==> src/rtl/seq_normalizer_if.sv <==
// Handshake/result bundle for seq_normalizer: request side driven by the master,
// status and normalized result driven by the slave (the normalizer).
interface seq_normalizer_if #(
  parameter int WIDTH = 8
);
  localparam int CW = $clog2(WIDTH);

  logic             start;
  logic             mode;
  logic [WIDTH-1:0] data_in;
  logic             busy;
  logic             done;
  logic [WIDTH-1:0] data_out;
  logic [CW-1:0]    shift_amt;
  logic             zero;

  modport master (
    output start, mode, data_in,
    input  busy, done, data_out, shift_amt, zero
  );

  modport slave (
    input  start, mode, data_in,
    output busy, done, data_out, shift_amt, zero
  );
endinterface

==> src/rtl/seq_normalizer.sv <==
// Sequential normalizer: shifts an operand one bit per clock until the target end
// bit is 1, reporting the normalized word and the number of positions shifted.
module seq_normalizer #(
  parameter int WIDTH = 8
) (
  input  logic           clk,
  input  logic           rst,
  seq_normalizer_if.slave bus
);
  localparam int CW = $clog2(WIDTH);

  typedef enum logic {
    IDLE,
    SHIFT
  } state_t;

  state_t           state;
  logic [WIDTH-1:0] work;
  logic [CW-1:0]    count;
  logic             mode_q;
  logic             target;

  logic             busy_q;
  logic             done_q;
  logic [WIDTH-1:0] data_out_q;
  logic [CW-1:0]    shift_amt_q;
  logic             zero_q;

  // mode 0 hunts for a 1 in the MSB, mode 1 in the LSB
  always_comb begin
    target = mode_q ? work[0] : work[WIDTH-1];
  end

  always_ff @(posedge clk or posedge rst) begin
    if (rst) begin
      state       <= IDLE;
      work        <= '0;
      count       <= '0;
      mode_q      <= 1'b0;
      busy_q      <= 1'b0;
      done_q      <= 1'b0;
      data_out_q  <= '0;
      shift_amt_q <= '0;
      zero_q      <= 1'b0;
    end else begin
      done_q <= 1'b0;
      case (state)
        IDLE: begin
          if (bus.start) begin
            work   <= bus.data_in;
            mode_q <= bus.mode;
            count  <= '0;
            if (bus.data_in == '0) begin
              // nothing to normalize: report immediately without going busy
              data_out_q  <= '0;
              shift_amt_q <= '0;
              zero_q      <= 1'b1;
              done_q      <= 1'b1;
            end else begin
              busy_q <= 1'b1;
              state  <= SHIFT;
            end
          end
        end
        SHIFT: begin
          if (target) begin
            data_out_q  <= work;
            shift_amt_q <= count;
            zero_q      <= 1'b0;
            done_q      <= 1'b1;
            busy_q      <= 1'b0;
            state       <= IDLE;
          end else begin
            work  <= mode_q ? (work >> 1) : (work << 1);
            count <= count + CW'(1);
          end
        end
        default: state <= IDLE;
      endcase
    end
  end

  assign bus.busy      = busy_q;
  assign bus.done      = done_q;
  assign bus.data_out  = data_out_q;
  assign bus.shift_amt = shift_amt_q;
  assign bus.zero      = zero_q;
endmodule

==> src/flat_wrapper.sv <==
// flat-port wrapper written by rule: the top's interface ports become plain ports
module seq_normalizer_flat 
#(
  parameter int WIDTH = 8
)
  (clk, rst, bus_start, bus_mode, bus_data_in, bus_busy, bus_done, bus_data_out, bus_shift_amt, bus_zero);
  seq_normalizer_if #(.WIDTH(WIDTH)) bus_i ();
  input  logic clk;
  input  logic rst;
  input wire logic [$bits(bus_i.start)-1:0] bus_start;
  input wire logic [$bits(bus_i.mode)-1:0] bus_mode;
  input wire logic [$bits(bus_i.data_in)-1:0] bus_data_in;
  output wire logic [$bits(bus_i.busy)-1:0] bus_busy;
  output wire logic [$bits(bus_i.done)-1:0] bus_done;
  output wire logic [$bits(bus_i.data_out)-1:0] bus_data_out;
  output wire logic [$bits(bus_i.shift_amt)-1:0] bus_shift_amt;
  output wire logic [$bits(bus_i.zero)-1:0] bus_zero;
  assign bus_i.start = bus_start;
  assign bus_i.mode = bus_mode;
  assign bus_i.data_in = bus_data_in;
  assign bus_busy = bus_i.busy;
  assign bus_done = bus_i.done;
  assign bus_data_out = bus_i.data_out;
  assign bus_shift_amt = bus_i.shift_amt;
  assign bus_zero = bus_i.zero;
  seq_normalizer #(.WIDTH(WIDTH)) u_core (.clk(clk), .rst(rst), .bus(bus_i));
endmodule
==> config.mk <==
export PLATFORM = asap7
export DESIGN_NAME = seq_normalizer_flat
export DESIGN_NICKNAME = d
export VERILOG_FILES = /design/src/rtl/seq_normalizer_if.sv /design/src/rtl/seq_normalizer.sv /design/src/flat_wrapper.sv
export SDC_FILE = /design/constraint.sdc
export NUM_CORES = 1
export LEC_CHECK = 0
export ABC_AREA = 1
export BUFFER_PORTS_ARGS = -buffer_cell BUFx2_ASAP7_75t_R
export CORE_MARGIN = 1
export CORE_UTILIZATION = 47
export CORNER = BC
export CTS_BUF_LIST = BUFx16f_ASAP7_75t_R
export DETAILED_ROUTE_END_ITERATION = 16
export PLACE_DENSITY = 0.7
export SLEW_MARGIN = 30
export SYNTH_ARGS = -nofsm -noshare
export SYNTH_HDL_FRONTEND = slang
export SYNTH_SLANG_ARGS = --single-unit
==> constraint.sdc <==
# times in ps, capacitances in fF
create_clock -name clk -period 450 [get_ports clk]
set_input_delay 90 -clock clk [delete_from_list [all_inputs] [get_ports clk]]
set_output_delay 90 -clock clk [all_outputs]
set_load 1 [all_outputs]
==> impl_metrics.csv <==
group,metric,value,unit
status,status,"completed",
pwr,seqPwrFrac,0.327,
synthesis,ys_seq_area_frac,0.4247,
synthesis,synth.top_cell.area_share,0.4247,
pwr,p_int,331.1,µW
route,dr.pass1.iters,3,
pwr,power.leakage,12.78,nW
pwr,p_clk_frac,0.152,
pwr,comb_power_share,0.521,
worst_setup_path,reg2regPathDepth,5,
worst_setup_path,r2r-start,"u_core.state",
finish,area_delta_synth_final,18.63,%
clock_tree,postCtsSetupBuffers,0,
worst_setup_path,crit_arrival,303,ps
clock_tree,clk_pin_slew,11,ps
synthesis,ys_ff_latch,27,
finish,final_common_cell,"INVx1",
route,drtIter0Drc,29,
clock_tree,ctsRootBufferMaster,"BUFx16f",
worst_setup_path,path_max_fanout,26,
synthesis,synth_warnings,1,
worst_setup_path,cpPeakStageDelay,89,ps
min_path,holdPathStages,1,
worst_setup_path,rrSetupSlack,170,ps
global_route,grt_max_degree,28,
placement,gp_congestion,0.4873,
min_path,hold_end,"u_core.bus.zero",
worst_setup_path,worst_path_most_repeated_cell,"NOR2x1",
pwr,p_per_area,21480,mW/mm²
finish,drive_above_1_share,0.1927,
clock_tree,numClockSinks,27,
die,ioPinCount,26,
route,viasPerCell,5.252,
timing,fin_crit_sh,0.6215,
clock_tree,cts_resized,0,
synthesis,synth_cell_types,20,
placement,port-buffer-count,25,
timing,tns,0,ps
worst_setup_path,rr_endpoint,"u_core.work[1]",
die,fp.dieW,9.160,µm
clock_tree,cts_hold_buf,0,
timing,final_hold_viol_count,0,
timing,fin_skew,2.493,ps
global_route,grt_pass1_vias,1364,
worst_setup_path,endpoint_kind,"flip-flop",
clock_tree,cts_tree,"built",
synthesis,ys_top_cells_by_area,"DFFASRHQNx1 42%, NOR2x1 11%, OAI21x1 9.2%",
timing,fin_crit,279.7,ps
timing,worst_slack,170.3,ps
worst_setup_path,startpoint_type,"flip-flop",
global_route,grt_usage,0.05564,
synthesis,syn_area,24.10,µm²
synthesis,synth_area_leader_cell,"DFFASRHQNx1",
synthesis,synth_area_per_cell,0.1401,µm²
die,dieArea,83.91,µm²
worst_setup_path,path_cells,"INVx2, NAND3x1, NAND2x2, NOR2x1, NOR2x1",
die,start_util,0.4816,
die,rows,26,
placement,hpwl,279.9,µm
timing,fmax,3.576,GHz
timing,rsz0062_at_grt,"false",
worst_setup_path,crit_type,"reg2reg",
clock_tree,clk_path_buf_depth,2,
pwr,switching_share,0.4607,
die,die_y,9.160,µm
finish,mostFrequentLayoutCells,"30 x INVx1, 29 x NOR2x1, 27 x DFFASRHQNx1, 27 x TIEHIx1, 25 x BUFx2",
route,vias,1418,
placement,dp_slack,174.5,ps
pwr,vdd_drop_max,4.670,mV
route,wirelength,361,µm
clock_tree,numCtsBuffers,3,
route,wl_per_cell,1.337,µm
pwr,power.switching,282.9,µW
timing,tightest_slew,170.4,ps
pwr,total_power,614.1,µW
synthesis,syn_inst,172,
timing,setup_violations,0,
timing,max-slew-margin-rel,0.4676,
worst_setup_path,critical_path_required,473,ps
global_route,grt_overflow,0,
die,core_area,50.04,µm²
clock_tree,clk_latency,30,ps
job,cap_violations,0,
global_route,grt_pass1_wl,616,µm
route,drc,0,
finish,antenna_cells,0,
min_path,min_from,"u_core.bus.zero",
worst_setup_path,crit_slowest_cell,"NAND3x1",
route,drtAntennaViolNets,0,
min_path,hold_path.class,"reg2reg",
clock_tree,htreeDepth,1,
finish,nets,231,
timing,slew_violations,0,
==> through the flow <==
| step | hold slack [ps] | instance area [µm²] | cells | utilization |
|---|---|---|---|---|
| 6_report | 37.86 | 28.59 | 270 | 0.5714 |
| 5_1_grt | 39.08 | 28.59 | 270 | 0.5714 |
| 4_1_cts | 38.21 | 28.59 | 270 | 0.5714 |
| 3_5_place_dp | 38.08 | 27.59 | 266 | 0.5513 |
| 3_3_place_gp | 37.65 | 27.59 | 266 | 0.5513 |
| 2_1_floorplan | 36.34 | 25.24 | 198 | - |
==> power by group through the flow <==
stage	Sequential (mW)	Combinational (mW)	Clock [mW]
detailed placement	0.203	0.323	0
global route	0.204	0.337	0.0965
finish	0.201	0.320	0.0933
global placement	0.202	0.321	0
CTS	0.201	0.323	0.0944
floorplan	0.187	0.313	0
==> cell usage after synthesis <==
cell type / count
INVx1: 29
NOR2x1: 29
DFFASRHQNx1: 27
OAI21x1: 19
AOI21x1: 15
NAND3x1: 11
NAND2x1: 10
AND2x2: 6
NAND2x2: 4
AO21x1: 3
BUFx6f: 3
OAI22x1: 3
AND3x1: 2
BUFx2: 2
BUFx3: 2
BUFx4f: 2
INVx2: 2
TIEHIx1: 1
XNOR2x2: 1
XOR2x2: 1
==> cell families after synthesis <==
| kind of cell | Yosys count | share of synthesized area |
|---|---|---|
| buffers and inverters | 40 | 0.09861 |
| AO/OA/AOI/OAI | 40 | 0.1936 |
| XOR/XNOR | 2 | 0.01331 |
| other | 1 | 0.001815 |
| AND/OR/NAND/NOR | 62 | 0.2680 |
| flip-flops | 27 | 0.4247 |
==> area by class of cell <==
| cell class | count | area [µm²] |
|---|---|---|
| fill | 279 | 21.45 |
| timing repair buffer | 25 | 1.823 |
| multi-input combinational | 104 | 11.45 |
| clock inverter | 1 | 0.04374 |
| tap | 52 | 1.516 |
| inverter | 31 | 1.385 |
| clock buffer | 3 | 0.9623 |
| tie | 27 | 1.181 |
| sequential | 27 | 10.24 |
==> sequential cells by signal (all words and copies together), names as in the netlist <==
name / count
u_core.bus.zero: 1
u_core.bus.shift_amt: 3
u_core.count: 3
u_core.bus.data_out: 8
u_core.mode_q: 1
u_core.work: 8
u_core.state: 1
u_core.bus.done: 1
u_core.bus.busy: 1
==> metal layers <==
layer | wire length (µm) | GRT usage
M3 | 167 | 0.1041
M7 | 0 | 0
M6 | 0 | 0
M2 | 160 | 0.1356
M4 | 24 | 0.01820
M5 | 9 | 0.01351
==> how the worst max path moves through the flow <==
stage | start | endpoint | slack [ps] | cells past startpoint
after CTS | u_core.state | u_core.work[4] | 173 | 5
after global routing | u_core.state | u_core.work[6] | 163 | 5
after detailed placement | u_core.state | u_core.work[4] | 175 | 5
after global placement | u_core.state | u_core.work[5] | 176 | 5
after floorplan | bus_data_in[2] | u_core.bus.data_out[0] | 265 | 6
final | u_core.state | u_core.work[1] | 170 | 5
==> critical path, delay by kind of cell (launching register included) <==
| kind | cells | cell delay (ps) |
|---|---|---|
| flops | 1 | 56 |
| simple gates | 4 | 156 |
| buf+inv | 1 | 51 |
Power figures use the tool's default switching activity.
